===== src/rtl/proc_alu_pkg.sv =====
// Shared opcode encodings, FSM state and operation-class helpers for proc_alu_mc.
// PROC_ALU_MC_DIV_EN decides whether opcodes 12..15 decode as divide operations.
package proc_alu_pkg;

  localparam logic [31:0] OP_ADD   = 32'd0;
  localparam logic [31:0] OP_SUB   = 32'd1;
  localparam logic [31:0] OP_AND   = 32'd2;
  localparam logic [31:0] OP_OR    = 32'd3;
  localparam logic [31:0] OP_XOR   = 32'd4;
  localparam logic [31:0] OP_SLL   = 32'd5;
  localparam logic [31:0] OP_SRL   = 32'd6;
  localparam logic [31:0] OP_SRA   = 32'd7;
  localparam logic [31:0] OP_SLT   = 32'd8;
  localparam logic [31:0] OP_SLTU  = 32'd9;
  localparam logic [31:0] OP_MUL   = 32'd10;
  localparam logic [31:0] OP_MULHU = 32'd11;
  localparam logic [31:0] OP_DIV   = 32'd12;
  localparam logic [31:0] OP_DIVU  = 32'd13;
  localparam logic [31:0] OP_REM   = 32'd14;
  localparam logic [31:0] OP_REMU  = 32'd15;

  typedef enum logic [1:0] {
    ST_IDLE = 2'd0,
    ST_BUSY = 2'd1,
    ST_DONE = 2'd2
  } state_t;

  typedef enum logic [1:0] {
    CLS_SIMPLE  = 2'd0,
    CLS_MUL     = 2'd1,
    CLS_DIV     = 2'd2,
    CLS_ILLEGAL = 2'd3
  } op_class_t;

  typedef enum logic [2:0] {
    MDU_MUL   = 3'd0,
    MDU_MULHU = 3'd1,
    MDU_DIV   = 3'd2,
    MDU_DIVU  = 3'd3,
    MDU_REM   = 3'd4,
    MDU_REMU  = 3'd5
  } mdu_op_t;

  function automatic op_class_t op_class(input logic [31:0] op);
    op_class_t cls;
    if (op <= OP_SLTU) begin
      cls = CLS_SIMPLE;
    end else if (op <= OP_MULHU) begin
      cls = CLS_MUL;
`ifdef PROC_ALU_MC_DIV_EN
    end else if (op <= OP_REMU) begin
      cls = CLS_DIV;
`endif
    end else begin
      cls = CLS_ILLEGAL;
    end
    return cls;
  endfunction

  function automatic mdu_op_t mdu_op_of(input logic [31:0] op);
    mdu_op_t m;
    case (op)
      OP_MULHU: m = MDU_MULHU;
      OP_DIV:   m = MDU_DIV;
      OP_DIVU:  m = MDU_DIVU;
      OP_REM:   m = MDU_REM;
      OP_REMU:  m = MDU_REMU;
      default:  m = MDU_MUL;
    endcase
    return m;
  endfunction

endpackage


===== src/rtl/proc_alu_mdu_iter.sv =====
// Iterative multiply (shift-add) and restoring-divide datapath, one bit per cycle.
// The divider exists only when PROC_ALU_MC_DIV_EN is defined.
module proc_alu_mdu_iter
  import proc_alu_pkg::*;
#(
  parameter int DATA_WIDTH = 32
) (
  input  logic                  clk,
  input  logic                  rst_n,
  input  logic                  start,
  input  mdu_op_t               op,
  input  logic [DATA_WIDTH-1:0] a,
  input  logic [DATA_WIDTH-1:0] b,
  output logic                  last,
  output logic [DATA_WIDTH-1:0] result
);

  localparam int W  = DATA_WIDTH;
  localparam int CW = $clog2(DATA_WIDTH);

  logic            active;
  logic [CW-1:0]   cnt;
  mdu_op_t         op_q;
  logic [W-1:0]    mcand;
  logic [2*W-1:0]  prod;
  logic [2*W-1:0]  prod_nxt;
  logic [W:0]      sum;

  // last is combinational so the final step result can be captured on the same edge
  assign last = active & (cnt == CW'(W - 1));

  // Step sequencing: W steps after start, counter wraps back to zero on the last one
  always_ff @(posedge clk or negedge rst_n) begin
    if (!rst_n) begin
      active <= 1'b0;
      cnt    <= {CW{1'b0}};
      op_q   <= MDU_MUL;
    end else if (start) begin
      active <= 1'b1;
      cnt    <= {CW{1'b0}};
      op_q   <= op;
    end else if (active) begin
      cnt    <= cnt + CW'(1);
      active <= ~last;
    end else begin
      active <= 1'b0;
    end
  end

  // Shift-add: multiplier sits in the low half and drains out as the product fills in
  always_comb begin
    sum      = {1'b0, prod[2*W-1:W]} + (prod[0] ? {1'b0, mcand} : {(W+1){1'b0}});
    prod_nxt = {sum, prod[W-1:1]};
  end

  // Multiplier registers
  always_ff @(posedge clk or negedge rst_n) begin
    if (!rst_n) begin
      mcand <= {W{1'b0}};
      prod  <= {(2*W){1'b0}};
    end else if (start) begin
      mcand <= a;
      prod  <= {{W{1'b0}}, b};
    end else if (active) begin
      prod  <= prod_nxt;
    end else begin
      prod  <= prod;
    end
  end

`ifdef PROC_ALU_MC_DIV_EN
  logic [W-1:0] divisor;
  logic [W-1:0] quo;
  logic [W-1:0] rem;
  logic [W-1:0] quo_nxt;
  logic [W-1:0] rem_nxt;
  logic [W-1:0] a_hold;
  logic [W:0]   shifted;
  logic [W:0]   diff;
  logic         neg_q;
  logic         neg_r;
  logic         div_zero;
  logic         sgn_a;
  logic         sgn_b;

  assign sgn_a = ((op == MDU_DIV) | (op == MDU_REM)) & a[W-1];
  assign sgn_b = ((op == MDU_DIV) | (op == MDU_REM)) & b[W-1];

  // Restoring step on magnitudes; a zero divisor naturally yields all-ones quotient
  always_comb begin
    shifted = {rem, quo[W-1]};
    diff    = shifted - {1'b0, divisor};
    if (!diff[W]) begin
      rem_nxt = diff[W-1:0];
      quo_nxt = {quo[W-2:0], 1'b1};
    end else begin
      rem_nxt = shifted[W-1:0];
      quo_nxt = {quo[W-2:0], 1'b0};
    end
  end

  // Divider registers; signs are stripped on entry and reapplied to the final result
  always_ff @(posedge clk or negedge rst_n) begin
    if (!rst_n) begin
      divisor  <= {W{1'b0}};
      quo      <= {W{1'b0}};
      rem      <= {W{1'b0}};
      a_hold   <= {W{1'b0}};
      neg_q    <= 1'b0;
      neg_r    <= 1'b0;
      div_zero <= 1'b0;
    end else if (start) begin
      divisor  <= sgn_b ? -b : b;
      quo      <= sgn_a ? -a : a;
      rem      <= {W{1'b0}};
      a_hold   <= a;
      neg_q    <= sgn_a ^ sgn_b;
      neg_r    <= sgn_a;
      div_zero <= (b == {W{1'b0}});
    end else if (active) begin
      quo      <= quo_nxt;
      rem      <= rem_nxt;
    end else begin
      quo      <= quo;
    end
  end
`endif

  // Final result formed from the step being taken now, valid while last is high
  always_comb begin
    result = {W{1'b0}};
    case (op_q)
      MDU_MUL:   result = prod_nxt[W-1:0];
      MDU_MULHU: result = prod_nxt[2*W-1:W];
`ifdef PROC_ALU_MC_DIV_EN
      MDU_DIV, MDU_DIVU: result = div_zero ? {W{1'b1}} : (neg_q ? -quo_nxt : quo_nxt);
      MDU_REM, MDU_REMU: result = div_zero ? a_hold : (neg_r ? -rem_nxt : rem_nxt);
`endif
      default:   result = {W{1'b0}};
    endcase
  end

endmodule


===== src/rtl/proc_alu_mc.sv =====
// Multi-cycle ALU: single-cycle simple ops, iterative MUL/DIV via proc_alu_mdu_iter.
// Define PROC_ALU_MC_DIV_EN to enable opcodes 12..15; otherwise they are illegal.
module proc_alu_mc
  import proc_alu_pkg::*;
#(
  parameter int DATA_WIDTH = 32,
  parameter int ISA_DPTH   = 64
) (
  input  logic                        i_clk,
  input  logic                        i_rst_n,
  input  logic                        i_valid,
  output logic                        o_ready,
  input  logic [$clog2(ISA_DPTH)-1:0] i_opcode,
  input  logic [DATA_WIDTH-1:0]       i_data_a,
  input  logic [DATA_WIDTH-1:0]       i_data_b,
  output logic                        o_valid,
  input  logic                        i_ready,
  output logic [DATA_WIDTH-1:0]       o_data_alu,
  output logic                        o_err
);

  localparam int SHW = $clog2(DATA_WIDTH);

  state_t                state;
  logic                  accept;
  logic [31:0]           op_ext;
  op_class_t             cls;
  mdu_op_t               mdu_op;
  logic [SHW-1:0]        shamt;
  logic [DATA_WIDTH-1:0] simple_res;
  logic [DATA_WIDTH-1:0] mdu_result;
  logic                  mdu_start;
  logic                  mdu_last;

  assign op_ext    = 32'(i_opcode);
  assign cls       = op_class(op_ext);
  assign mdu_op    = mdu_op_of(op_ext);
  assign shamt     = i_data_b[SHW-1:0];
  assign o_ready   = (state == ST_IDLE) | ((state == ST_DONE) & i_ready);
  assign accept    = i_valid & o_ready;
  assign mdu_start = accept & ((cls == CLS_MUL) | (cls == CLS_DIV));

  // Single-cycle operations, computed from the live inputs and captured on acceptance
  always_comb begin
    simple_res = {DATA_WIDTH{1'b0}};
    case (op_ext)
      OP_ADD:  simple_res = i_data_a + i_data_b;
      OP_SUB:  simple_res = i_data_a - i_data_b;
      OP_AND:  simple_res = i_data_a & i_data_b;
      OP_OR:   simple_res = i_data_a | i_data_b;
      OP_XOR:  simple_res = i_data_a ^ i_data_b;
      OP_SLL:  simple_res = i_data_a << shamt;
      OP_SRL:  simple_res = i_data_a >> shamt;
      OP_SRA:  simple_res = $unsigned($signed(i_data_a) >>> shamt);
      OP_SLT:  simple_res = {{(DATA_WIDTH-1){1'b0}}, ($signed(i_data_a) < $signed(i_data_b))};
      OP_SLTU: simple_res = {{(DATA_WIDTH-1){1'b0}}, (i_data_a < i_data_b)};
      default: simple_res = {DATA_WIDTH{1'b0}};
    endcase
  end

  proc_alu_mdu_iter #(
    .DATA_WIDTH(DATA_WIDTH)
  ) u_mdu (
    .clk    (i_clk),
    .rst_n  (i_rst_n),
    .start  (mdu_start),
    .op     (mdu_op),
    .a      (i_data_a),
    .b      (i_data_b),
    .last   (mdu_last),
    .result (mdu_result)
  );

  // Control FSM with registered result outputs; a DONE result is held until consumed
  always_ff @(posedge i_clk or negedge i_rst_n) begin
    if (!i_rst_n) begin
      state      <= ST_IDLE;
      o_valid    <= 1'b0;
      o_err      <= 1'b0;
      o_data_alu <= {DATA_WIDTH{1'b0}};
    end else begin
      case (state)
        ST_IDLE, ST_DONE: begin
          if (accept) begin
            case (cls)
              CLS_SIMPLE: begin
                state      <= ST_DONE;
                o_valid    <= 1'b1;
                o_err      <= 1'b0;
                o_data_alu <= simple_res;
              end
              CLS_MUL, CLS_DIV: begin
                state      <= ST_BUSY;
                o_valid    <= 1'b0;
                o_err      <= 1'b0;
              end
              default: begin
                state      <= ST_DONE;
                o_valid    <= 1'b1;
                o_err      <= 1'b1;
                o_data_alu <= {DATA_WIDTH{1'b0}};
              end
            endcase
          end else if ((state == ST_DONE) && !i_ready) begin
            state <= ST_DONE;
          end else begin
            state   <= ST_IDLE;
            o_valid <= 1'b0;
          end
        end
        ST_BUSY: begin
          if (mdu_last) begin
            state      <= ST_DONE;
            o_valid    <= 1'b1;
            o_err      <= 1'b0;
            o_data_alu <= mdu_result;
          end else begin
            state <= ST_BUSY;
          end
        end
        default: begin
          state      <= ST_IDLE;
          o_valid    <= 1'b0;
          o_err      <= 1'b0;
          o_data_alu <= {DATA_WIDTH{1'b0}};
        end
      endcase
    end
  end

endmodule


===== config.mk =====
export PLATFORM = ihp-sg13g2
export DESIGN_NAME = proc_alu_mc
export DESIGN_NICKNAME = d
export VERILOG_FILES = /design/src/rtl/proc_alu_pkg.sv /design/src/rtl/proc_alu_mdu_iter.sv /design/src/rtl/proc_alu_mc.sv
export SDC_FILE = /design/constraint.sdc
export NUM_CORES = 1
export LEC_CHECK = 0
export BUFFER_PORTS_ARGS = -buffer_cell sg13g2_buf_1
export CAP_MARGIN = 5
export CORE_ASPECT_RATIO = 1.4
export CORE_MARGIN = 20
export CORE_UTILIZATION = 50
export CTS_CLUSTER_DIAMETER = 80
export DETAILED_ROUTE_END_ITERATION = 7
export HOLD_SLACK_MARGIN = 0.08
export PLACE_DENSITY = 0.67
export SYNTH_ARGS = -nofsm -noshare
export SYNTH_HDL_FRONTEND = slang
export SYNTH_SLANG_ARGS = --single-unit

===== constraint.sdc =====
create_clock -name i_clk -period 7.85 [get_ports i_clk]
set_input_delay 2.355 -clock i_clk [delete_from_list [all_inputs] [get_ports i_clk]]
set_output_delay 2.355 -clock i_clk [all_outputs]
set_load 0.005 [all_outputs]

==> impl_metrics.csv, run 1 <==
group,metric,value,unit
status,outcome,"finished with violations",
status,violations,"max-fanout violations",
logic_synthesis,ys_ff_latch,141,
final_layout,n_antenna_cell,0,
sta,hold_viol,0,
worst_setup_path,critPathArrivalTime,2.64,ns
worst_setup_path,max_stage_delay,0.10,ns
placement,port_buffers,108,
sta,holdWs,0.278,ns
sta,fin_skew,0.0132,ns
worst_setup_path,slowest_stage,"buf_1",
clock_tree,clk_latency,0.29,ns
clock_tree,cts_tree,"built",
detailed_routing,ant_nets,0,
die,rows,77,
logic_synthesis,syn_area,31100,um2
die,core_area,61200,um2
power_and_ir_drop,cellLeakagePower,1920,nW
die,die_y,335,um
sta,fin_setup_tns,0,ns
logic_synthesis,postSynthAreaPerCell,12.0,um2
placement,place_congestion,0.649,
die,ioPinCount,109,
global_route,grt_usage,13.3,%
worst_setup_path,cp_common_cell,"buf_1",
clock_tree,cts_sinks,141,
global_route,grt_max_degree,17,
worst_setup_path,worst-path-buf-inv,3,
worst_setup_path,path_class,"primary input to primary output",
detailed_routing,wl_metal2,41200,um
power_and_ir_drop,powerDensity,120,nW/um2
worst_setup_path,crit_required,5.50,ns
die,initial_core_util,50.9,%
detailed_routing,wire_per_inst,32.2,um
logic_synthesis,yosysUniqueCellTypes,41,
final_layout,syn_to_final_growth,6.08,%
sta,setup_viol,0,
clock_tree,cts_resized,0,
sta,period_needed,5.00,ns
logic_synthesis,yosysWarnings,1,
die,die_area,84100,um2
detailed_routing,drtIter0Drc,1667,
global_route,antenna_found_initial,0,
clock_tree,cts_buffers,49,
sta,tightest_slew,0.576,ns
detailed_routing,wl_metal4,11400,um
power_and_ir_drop,vdd_drop_max,2.33,mV
min_path,hold_class,"flip-flop to flip-flop",
global_route,grt_remaining_overflow,0,
worst_setup_path,critPathTopFamily,"buffers and inverters",
final_layout,drive_gt1_share,2.61,%
final_layout,final_cell_area,33000,um2
sta,rsz0062_at_grt,"no",
sta,clock.fmax,0.200,GHz
detailed_routing,dr_wl_metal3,33600,um
worst_setup_path,crit_path_end_kind,"primary output",
detailed_routing,vias,19446,
die,die_w,251,um
sta,drv_fanout,1,
worst_setup_path,worstPathCellList,"buf_1 > inv_1 > a21oi_1 > buf_1",
logic_synthesis,syn_inst,2591,
global_route,grt_pass1_wl,129000,um
worst_setup_path,path_max_fanout,2,
placement,placed_cell_area,30700,um2
final_layout,multi_input_area,20600,um2
clock_tree,cts_hold_buffers,0,
run,max_cap_viol_count,0,
clock_tree,cts_max_path_buffers,3,
die,tap_cells,0,
detailed_routing,routed_wl,86500,um
worst_setup_path,critPathLaunchType,"primary input",
final_layout,regArea,6910,um2
detailed_routing,dr.pass1.iters,5,
logic_synthesis,syn_nets,2665,
final_layout,final_nets,2745,
logic_synthesis,yosysSeqAreaShare,22.2,%
clock_tree,htree_levels,5,
final_layout,fillers,3641,
placement,hpwl,72400,um
sta,relSlewSlack,77.0,%
detailed_routing,viasPerCell,7.25,
global_route,grt_pass1_vias,18008,
sta,slew_viol_final,0,
clock_tree,root_buffer,"buf_16",
sta,fin_crit_sh,63.7,%
detailed_routing,drc,0,
clock_tree,clk_pin_slew_worst_paths,0.02,ns
clock_tree,cts_setup_buffers,0,
[final cells by class]
class,count,area share [%]
clock buffer,49,6.73
clock inverter,13,0.214
inverter,96,1.62
multi-input combinational,2021,62.5
sequential,141,20.9
timing repair buffer,362,7.96
[stage by stage]
step,utilization [%],cells,setup slack (ns),power [mW]
6_report,53.9,2682,2.85,3.97
4_1_cts,53.9,2682,2.84,3.95
2_1_floorplan,-,2591,3.03,2.45
3_5_place_dp,50.2,2620,2.85,2.71
3_3_place_gp,50.2,2620,2.83,2.68
5_1_grt,53.9,2682,2.81,4.16
[cell usage after synthesis, drive strengths merged]
cell	count	area share (%)
buf	333	9.7
o21ai	324	9.4
nor2	304	7.1
nand2	272	6.4
a21oi	241	7.1
mux2	173	10
dfrbpq	141	22
inv	96	1.7
a221oi	83	3.9
and2	82	2.4
xnor2	76	3.5
a22oi	74	2.6
nand2b	62	1.8
nand3	61	1.8
nor3	52	1.6
a21o	44	1.8
xor2	34	1.6
nor2b	33	0.96
or2	28	0.82
nand4	19	0.66
and3	14	0.57
nor4	12	0.49
or3	11	0.45
or4	8	0.37
nand3b	6	0.24
and4	4	0.19
mux4	4	0.49
[report_power, final]
part / switching [mW] / internal, mW
clock network: 0.322 / 0.908
logic: 0.752 / 0.525
registers: 0.162 / 1.30
total: 1.24 / 2.73
[flip-flops by register name, summed over array words and instances (netlist names)]
name,cells
o_data_alu,32
o_err,1
o_valid,1
state,2
u_mdu.active,1
u_mdu.cnt,5
u_mdu.mcand,32
u_mdu.op_q,3
u_mdu.prod,64
[path summary, 6_finish.rpt]
kind	from	to	slack, ns	cells past startpoint
worst max-delay path	i_ready	o_ready	2.85	4
worst min-delay path	o_data_alu[1]$_DFFE_PN0P_	o_data_alu[1]$_DFFE_PN0P_	0.28	2
worst max register to register	u_mdu.prod[0]$_DFFE_PN0P_	o_data_alu[30]$_DFFE_PN0P_	4.79	15
worst min register to register	o_data_alu[1]$_DFFE_PN0P_	o_data_alu[1]$_DFFE_PN0P_	0.28	2
max in group asynchronous	i_rst_n	o_data_alu[12]$_DFFE_PN0P_	4.11	6
min in group asynchronous	i_rst_n	u_mdu.prod[57]$_DFFE_PN0P_	2.44	1
[worst reg2reg max path, stage by stage, from the launching register on]
cell and delay (ns):
dfrbpq_1 0.27, buf_1 0.20, buf_1 0.21, nand2_1 0.10, xor2_1 0.19, nor4_1 0.13, or2_1 0.14, a221oi_1 0.45
or4_1 0.30, nand3_1 0.12, nand3_1 0.13, nand2_2 0.08, a221oi_1 0.17, xor2_1 0.14, a221oi_1 0.23, o21ai_1 0.09
[kinds of logic (layout without fill, tap and decap cells)]
group                     Yosys count  in the layout  synth area share, %
AOI/OAI and AO/OA                 766            766                 24.8
xor gates and xnor gates          110            110                 5.13
buffers and inverters             429            520                 11.5
DFF                               141            141                 22.2
muxes                             177            177                 10.6
and+or+nand+nor                   968            968                 25.8
[cell usage in the layout, fill, tap and decap left out, drive strengths merged]
cell / count
nand3: 61
nor2b: 33
buf: 411
o21ai: 324
and4: 4
nand3b: 6
or4: 8
xnor2: 76
a21oi: 241
or2: 28
nor4: 12
nand2b: 62
a21o: 44
xor2: 34
nor3: 52
and2: 82
dfrbpq: 141
nand2: 272
mux4: 4
a221oi: 83
a22oi: 74
nand4: 19
or3: 11
mux2: 173
and3: 14
inv: 109
nor2: 304
[metal layers]
layer   part of all wire, %  track usage [%]
Metal5                 0.15                0
Metal4                   13             2.91
Metal3                   39             18.3
Metal2                   48             34.1
Power figures use the tool's default switching activity.
==> inputs of run 2 (changes only) <==
--- a/config.mk
+++ b/config.mk
@@ -5,6 +5,7 @@
 export SDC_FILE = /design/constraint.sdc
 export NUM_CORES = 1
 export LEC_CHECK = 0
+export ABC_AREA = 1
 export BUFFER_PORTS_ARGS = -buffer_cell sg13g2_buf_1
 export CAP_MARGIN = 5
 export CORE_ASPECT_RATIO = 1.4
@@ -13,7 +14,7 @@
 export CTS_CLUSTER_DIAMETER = 80
 export DETAILED_ROUTE_END_ITERATION = 7
 export HOLD_SLACK_MARGIN = 0.08
-export PLACE_DENSITY = 0.67
+export PLACE_DENSITY = 0.68
 export SYNTH_ARGS = -nofsm -noshare
 export SYNTH_HDL_FRONTEND = slang
 export SYNTH_SLANG_ARGS = --single-unit
==> constraint.sdc (replaced) <==
create_clock -name i_clk -period 5.25 [get_ports i_clk]
set_input_delay 1.575 -clock i_clk [delete_from_list [all_inputs] [get_ports i_clk]]
set_output_delay 1.575 -clock i_clk [all_outputs]
set_load 0.005 [all_outputs]
==> impl_metrics.csv, run 2 <==
group,metric,value,unit
final_layout,fillers,3347,
run,max_cap_viol_count,0,
sta,fin_setup_tns,0,ns
final_layout,syn_to_final_growth,5.31,%
final_layout,n_antenna_cell,0,
clock_tree,cts_max_path_buffers,3,
die,rows,72,
logic_synthesis,synth.most_common_cell,"nand2_1",
worst_setup_path,critPathLaunchType,"primary input",
placement,dp_slack,0.101,ns
detailed_routing,ant_nets,0,
global_route,grt_usage,13.1,%
detailed_routing,drtIter0Drc,1744,
worst_setup_path,slowest_stage,"buf_1",
die,ioPinCount,109,
logic_synthesis,ys_ff_latch,141,
sta,clock.fmax,0.207,GHz
clock_tree,cts_sinks,141,
clock_tree,cts_hold_buffers,0,
detailed_routing,wire_per_inst,29.3,um
final_layout,drive_gt1_share,7.61,%
min_path,hold_class,"flip-flop to flip-flop",
placement,placed_cell_area,26900,um2
clock_tree,cts_buffers,49,
power_and_ir_drop,switching_share,29.5,%
sta,period_needed,4.84,ns
worst_setup_path,rr_worst_depth,42,
detailed_routing,drc,0,
worst_setup_path,timing.rr.end,"o_data_alu[28]$_DFFE_PN0P_",
detailed_routing,viasPerCell,6.65,
die,die_y,315,um
placement,dp.cells,2499,
power_and_ir_drop,power_frac_seq,43.9,%
sta,tightest_slew,0.481,ns
power_and_ir_drop,vdd_drop_max,3.62,mV
placement,hpwl,64000,um
worst_setup_path,critPathArrivalTime,5.08,ns
logic_synthesis,synth_top_area_share,25.6,%
global_route,grt_pass1_wl,111000,um
sta,fin_skew,0.00749,ns
worst_setup_path,max_stage_delay,0.18,ns
die,initial_core_util,50.7,%
detailed_routing,vias,17042,
worst_setup_path,path_class,"primary input to flip-flop",
worst_setup_path,cp-endpoint,"o_data_alu[31]$_DFFE_PN0P_",
clock_tree,clk_latency,0.37,ns
logic_synthesis,yosysSeqAreaShare,25.6,%
final_layout,final_common_cell,"nand2_1",
worst_setup_path,path_max_fanout,4,
clock_tree,htree_levels,5,
logic_synthesis,syn_nets,2455,
logic_synthesis,postSynthAreaPerCell,11.3,um2
power_and_ir_drop,switchingPower,1.32,mW
placement,port_buffers,108,
sta,slew_viol_final,0,
final_layout,largest_register_ffs,64,
clock_tree,clk_pin_slew_worst_paths,0.03,ns
clock_tree,root_buffer,"buf_8",
final_layout,final_cells,2561,
sta,rsz0062_at_grt,"no",
logic_synthesis,syn_inst,2381,
worst_setup_path,crit_required,5.50,ns
status,outcome,"finished with violations",
sta,drv_fanout,1,
die,die_w,236,um
final_layout,largest_register,"u_mdu.prod",
sta,setup_viol,0,
sta,holdWs,0.282,ns
worst_setup_path,ff2ff_setup_slack,1.29,ns
global_route,grt_remaining_overflow,0,
power_and_ir_drop,cellLeakagePower,1650,nW
final_layout,mostFrequentLayoutCells,"416 x nand2_1, 303 x inv_1, 297 x buf_1",
logic_synthesis,synth.area.top_cells,"dfrbpq_1 26%, nand2_1 11%, o21ai_1 8.1%",
global_route,grt_max_degree,17,
power_and_ir_drop,p_int,3.17,mW
logic_synthesis,yosys.area.top_type,"dfrbpq_1",
worst_setup_path,cp-startpoint,"i_data_b[3]",
final_layout,finish.utilization,53.4,%
logic_synthesis,ys_top_cells_by_count,"416 x nand2_1, 290 x inv_1, 241 x o21ai_1",
logic_synthesis,ys.flop_type,"dfrbpq_1",
sta,relSlewSlack,80.8,%
global_route,grt_pass1_vias,15706,
detailed_routing,dr.pass1.iters,5,
clock_tree,cts_tree,"built",
global_route,antenna_found_initial,0,
placement,place_congestion,0.710,
final_layout,final_nets,2624,
final_layout,final_cell_area,28400,um2
logic_synthesis,yosysWarnings,1,
power_and_ir_drop,comb_power_share,26.9,%
logic_synthesis,yosysUniqueCellTypes,37,
power_and_ir_drop,pwr-share-clk,29.2,%
power_and_ir_drop,power,4.49,mW
sta,hold_viol,0,
clock_tree,cts_setup_buffers,0,
clock_tree,cts_resized,0,
worst_setup_path,rr_startpoint,"u_mdu.prod[0]$_DFFE_PN0P_",
final_layout,reg_top3,"u_mdu.prod (64), o_data_alu (32), u_mdu.mcand (32)",
die,die_area,74500,um2
power_and_ir_drop,powerDensity,158,nW/um2
status,violations,"max-fanout violations",
worst_setup_path,crit_path_end_kind,"flip-flop",
worst_setup_path,cp_common_cell,"nand2_2",
sta,fin_crit_sh,92.2,%
die,tap_cells,0,
sta,setup_ws,0.412,ns
logic_synthesis,syn_area,27000,um2
detailed_routing,routed_wl,75000,um
die,core_area,53300,um2
==> run 2: changes by cell type after synthesis, moves of 88 or more <==
cell / previous run / this run
nand2_2: 3 / 100
inv_1: 93 / 290
nor2_1: 302 / 214
nand2_1: 269 / 416
buf_1: 244 / 121
mux2_1: 173 / 41
==> run 2: cells by family (layout without fill, tap and decap cells) <==
logic type	count (synthesis)	count (layout)	share of synthesized area (%)
simple gates	1080	1080	33.3
compound gates	586	586	20.9
buf+inv	485	665	14.8
flops	141	141	25.6
xor+xnor	46	46	2.47
mux	43	43	2.90
==> run 2: power by group through the flow <==
stage	Sequential, mW	Clock (mW)	Combinational [mW]
after floorplan	1.95	0	0.897
after global placement	1.98	0	1.15
after detailed placement	1.98	0	1.18
after CTS	1.97	1.31	1.19
after global routing	2.00	1.36	1.35
final	1.97	1.31	1.21
==> run 2: critical path: cells and delay by family <==
family                 cells  cell delay [ns]
AOI/OAI and AO/OA          1             0.06
buffers and inverters      3             0.33
and+or+nand+nor           53             3.17
==> run 2: layer usage <==
layer | vias up | global-route usage [%] | wire (um)
Metal1 | 8240 | - | -
Metal2 | 7766 | 33.3 | 35400
Metal3 | 1007 | 18.5 | 30100
Metal4 | 29 | 2.27 | 9380
Metal5 | - | 0 | 145
==> run 2: area by class of cell <==
class	instances	area, um2	area share (%)
Clock buffer	49	1500	5.29
Clock inverter	13	70.8	0.249
Inverter	306	1710	6.02
Multi-Input combinational cell	1755	16100	56.6
Sequential cell	141	6910	24.3
Timing Repair Buffer	297	2160	7.58
==> run 2: worst min-delay path by stage <==
| stage | startpoint | endpoint | depth (start not counted) |
|---|---|---|---|
| 2_1_floorplan | u_mdu.mcand[21]$_DFFE_PN0P_ | u_mdu.mcand[21]$_DFFE_PN0P_ | 2 |
| 5_1_grt | u_mdu.mcand[26]$_DFFE_PN0P_ | u_mdu.mcand[26]$_DFFE_PN0P_ | 2 |
| 6_report | o_data_alu[17]$_DFFE_PN0P_ | o_data_alu[17]$_DFFE_PN0P_ | 2 |
| 4_1_cts | o_data_alu[17]$_DFFE_PN0P_ | o_data_alu[17]$_DFFE_PN0P_ | 2 |
| 3_5_place_dp | o_data_alu[17]$_DFFE_PN0P_ | o_data_alu[17]$_DFFE_PN0P_ | 2 |
| 3_3_place_gp | o_data_alu[17]$_DFFE_PN0P_ | o_data_alu[17]$_DFFE_PN0P_ | 2 |
==> inputs of run 3 (changes only) <==
--- a/config.mk
+++ b/config.mk
@@ -10,11 +10,10 @@
 export CAP_MARGIN = 5
 export CORE_ASPECT_RATIO = 1.4
 export CORE_MARGIN = 20
-export CORE_UTILIZATION = 50
+export CORE_UTILIZATION = 40
 export CTS_CLUSTER_DIAMETER = 80
 export DETAILED_ROUTE_END_ITERATION = 7
 export HOLD_SLACK_MARGIN = 0.08
-export PLACE_DENSITY = 0.68
 export SYNTH_ARGS = -nofsm -noshare
 export SYNTH_HDL_FRONTEND = slang
 export SYNTH_SLANG_ARGS = --single-unit
==> impl_metrics.csv, run 3 (synthesis results as in run 2) <==
group,metric,value,unit
status,outcome,"finished with violations",
status,violations,"max-fanout violations",
final_layout,finish.utilization,44.0,%
clock_tree,cts_buffers,49,
clock_tree,cts_sinks,141,
final_layout,reg_top3,"u_mdu.prod (64), o_data_alu (32), u_mdu.mcand (32)",
min_path,hold_class,"flip-flop to flip-flop",
worst_setup_path,rr_worst_depth,41,
detailed_routing,drtIter0Drc,1625,
sta,fin_crit_sh,94.1,%
detailed_routing,ant_nets,0,
sta,period_needed,4.94,ns
worst_setup_path,cp-endpoint,"o_data_alu[0]$_DFFE_PN0P_",
detailed_routing,viasPerCell,6.70,
placement,dp_slack,0.0773,ns
power_and_ir_drop,cellLeakagePower,2430,nW
worst_setup_path,rr_startpoint,"u_mdu.prod[0]$_DFFE_PN0P_",
worst_setup_path,crit_required,5.42,ns
worst_setup_path,cp-startpoint,"i_data_b[3]",
clock_tree,root_buffer,"buf_16",
power_and_ir_drop,powerDensity,172,nW/um2
sta,fin_skew,0.00696,ns
final_layout,final_cell_area,29200,um2
run,max_cap_viol_count,0,
die,tap_cells,0,
clock_tree,clk_latency,0.29,ns
final_layout,fillers,4335,
worst_setup_path,critPathLaunchType,"primary input",
global_route,grt_max_degree,17,
clock_tree,cts_resized,0,
sta,hold_viol,0,
die,rows,80,
final_layout,n_antenna_cell,0,
sta,drv_fanout,1,
sta,tightest_slew,0.527,ns
die,core_area,66300,um2
power_and_ir_drop,vdd_drop_max,4.23,mV
worst_setup_path,crit_path_end_kind,"flip-flop",
detailed_routing,vias,17187,
sta,slew_viol_final,0,
final_layout,final_nets,2628,
die,die_area,90200,um2
final_layout,drive_gt1_share,7.72,%
placement,place_congestion,0.628,
clock_tree,clk_pin_slew_worst_paths,0.02,ns
detailed_routing,wire_per_inst,30.2,um
clock_tree,cts_hold_buffers,0,
worst_setup_path,cp_common_cell,"nand2_2",
global_route,grt_usage,11.0,%
die,ioPinCount,109,
sta,relSlewSlack,79.0,%
worst_setup_path,slowest_stage,"buf_1",
final_layout,syn_to_final_growth,8.12,%
detailed_routing,drc,0,
clock_tree,cts_max_path_buffers,3,
global_route,grt_remaining_overflow,0,
worst_setup_path,path_max_fanout,4,
final_layout,largest_register_ffs,64,
clock_tree,htree_levels,5,
global_route,antenna_found_initial,0,
sta,fin_setup_tns,0,ns
clock_tree,cts_tree,"built",
placement,port_buffers,108,
clock_tree,cts_setup_buffers,0,
sta,clock.fmax,0.202,GHz
die,die_y,347,um
detailed_routing,routed_wl,77400,um
power_and_ir_drop,power,5.02,mW
final_layout,final_common_cell,"nand2_1",
detailed_routing,dr.pass1.iters,5,
placement,placed_cell_area,26900,um2
sta,setup_viol,0,
worst_setup_path,timing.rr.end,"o_data_alu[29]$_DFFE_PN0P_",
sta,rsz0062_at_grt,"no",
worst_setup_path,critPathArrivalTime,5.11,ns
worst_setup_path,path_class,"primary input to flip-flop",
worst_setup_path,max_stage_delay,0.17,ns
die,initial_core_util,40.7,%
placement,hpwl,66100,um
global_route,grt_pass1_vias,15633,
sta,setup_ws,0.311,ns
die,die_w,260,um
final_layout,largest_register,"u_mdu.prod",
final_layout,mostFrequentLayoutCells,"416 x nand2_1, 303 x inv_1, 298 x buf_1",
global_route,grt_pass1_wl,113000,um
worst_setup_path,ff2ff_setup_slack,1.20,ns
## run 3: cell count changes in the layout (fill, tap and decap cells not counted), sizes merged
cell / change
buf: +4
## run 3: worst min-delay path by stage
| stage | from | depth (start not counted) | end | slack (ns) |
|---|---|---|---|---|
| finish | o_data_alu[13]$_DFFE_PN0P_ | 2 | o_data_alu[13]$_DFFE_PN0P_ | 0.28 |
| global route | u_mdu.op_q[2]$_DFFE_PN0P_ | 1 | u_mdu.op_q[2]$_DFFE_PN0P_ | 0.30 |
| CTS | o_data_alu[13]$_DFFE_PN0P_ | 2 | o_data_alu[13]$_DFFE_PN0P_ | 0.29 |
| global placement | o_data_alu[8]$_DFFE_PN0P_ | 2 | o_data_alu[8]$_DFFE_PN0P_ | 0.28 |
| detailed placement | o_data_alu[13]$_DFFE_PN0P_ | 2 | o_data_alu[13]$_DFFE_PN0P_ | 0.28 |
| floorplan | u_mdu.mcand[21]$_DFFE_PN0P_ | 2 | u_mdu.mcand[21]$_DFFE_PN0P_ | 0.27 |
## run 3: layer usage
metal   track usage [%]  up-vias  wire, um
Metal4             2.09       20      9610
Metal3             14.9     1028     30200
Metal1                -     8255         -
Metal2             28.9     7884     37500
Metal5                0        -        76
## run 3: final cells by class
cell class	count	area [um2]	share of cell area (%)
Clock inverter	13	70.8	0.242
Inverter	306	1710	5.87
Clock buffer	49	2220	7.61
Timing Repair Buffer	301	2200	7.52
Sequential cell	141	6910	23.7
Multi-Input combinational cell	1755	16100	55.1
## run 3: power by group
part | switching (mW) | internal [mW] | total, mW
clock | 0.463 | 1.36 | 1.82
combinational | 0.807 | 0.401 | 1.21
sequential | 0.126 | 1.86 | 1.99
total | 1.40 | 3.62 | 5.02
## run 3: stage by stage
stage / std cells / hold slack, ns
after floorplan: 2381 / 0.268
after global placement: 2501 / 0.277
after detailed placement: 2501 / 0.281
after CTS: 2563 / 0.287
after global routing: 2565 / 0.301
final: 2565 / 0.282
## run 3: critical path: cells and delay by family
kind / cells / cell delay (ns)
AOI/OAI and AO/OA: 2 / 0.16
buffers and inverters: 3 / 0.31
and+or+nand+nor: 51 / 3.06
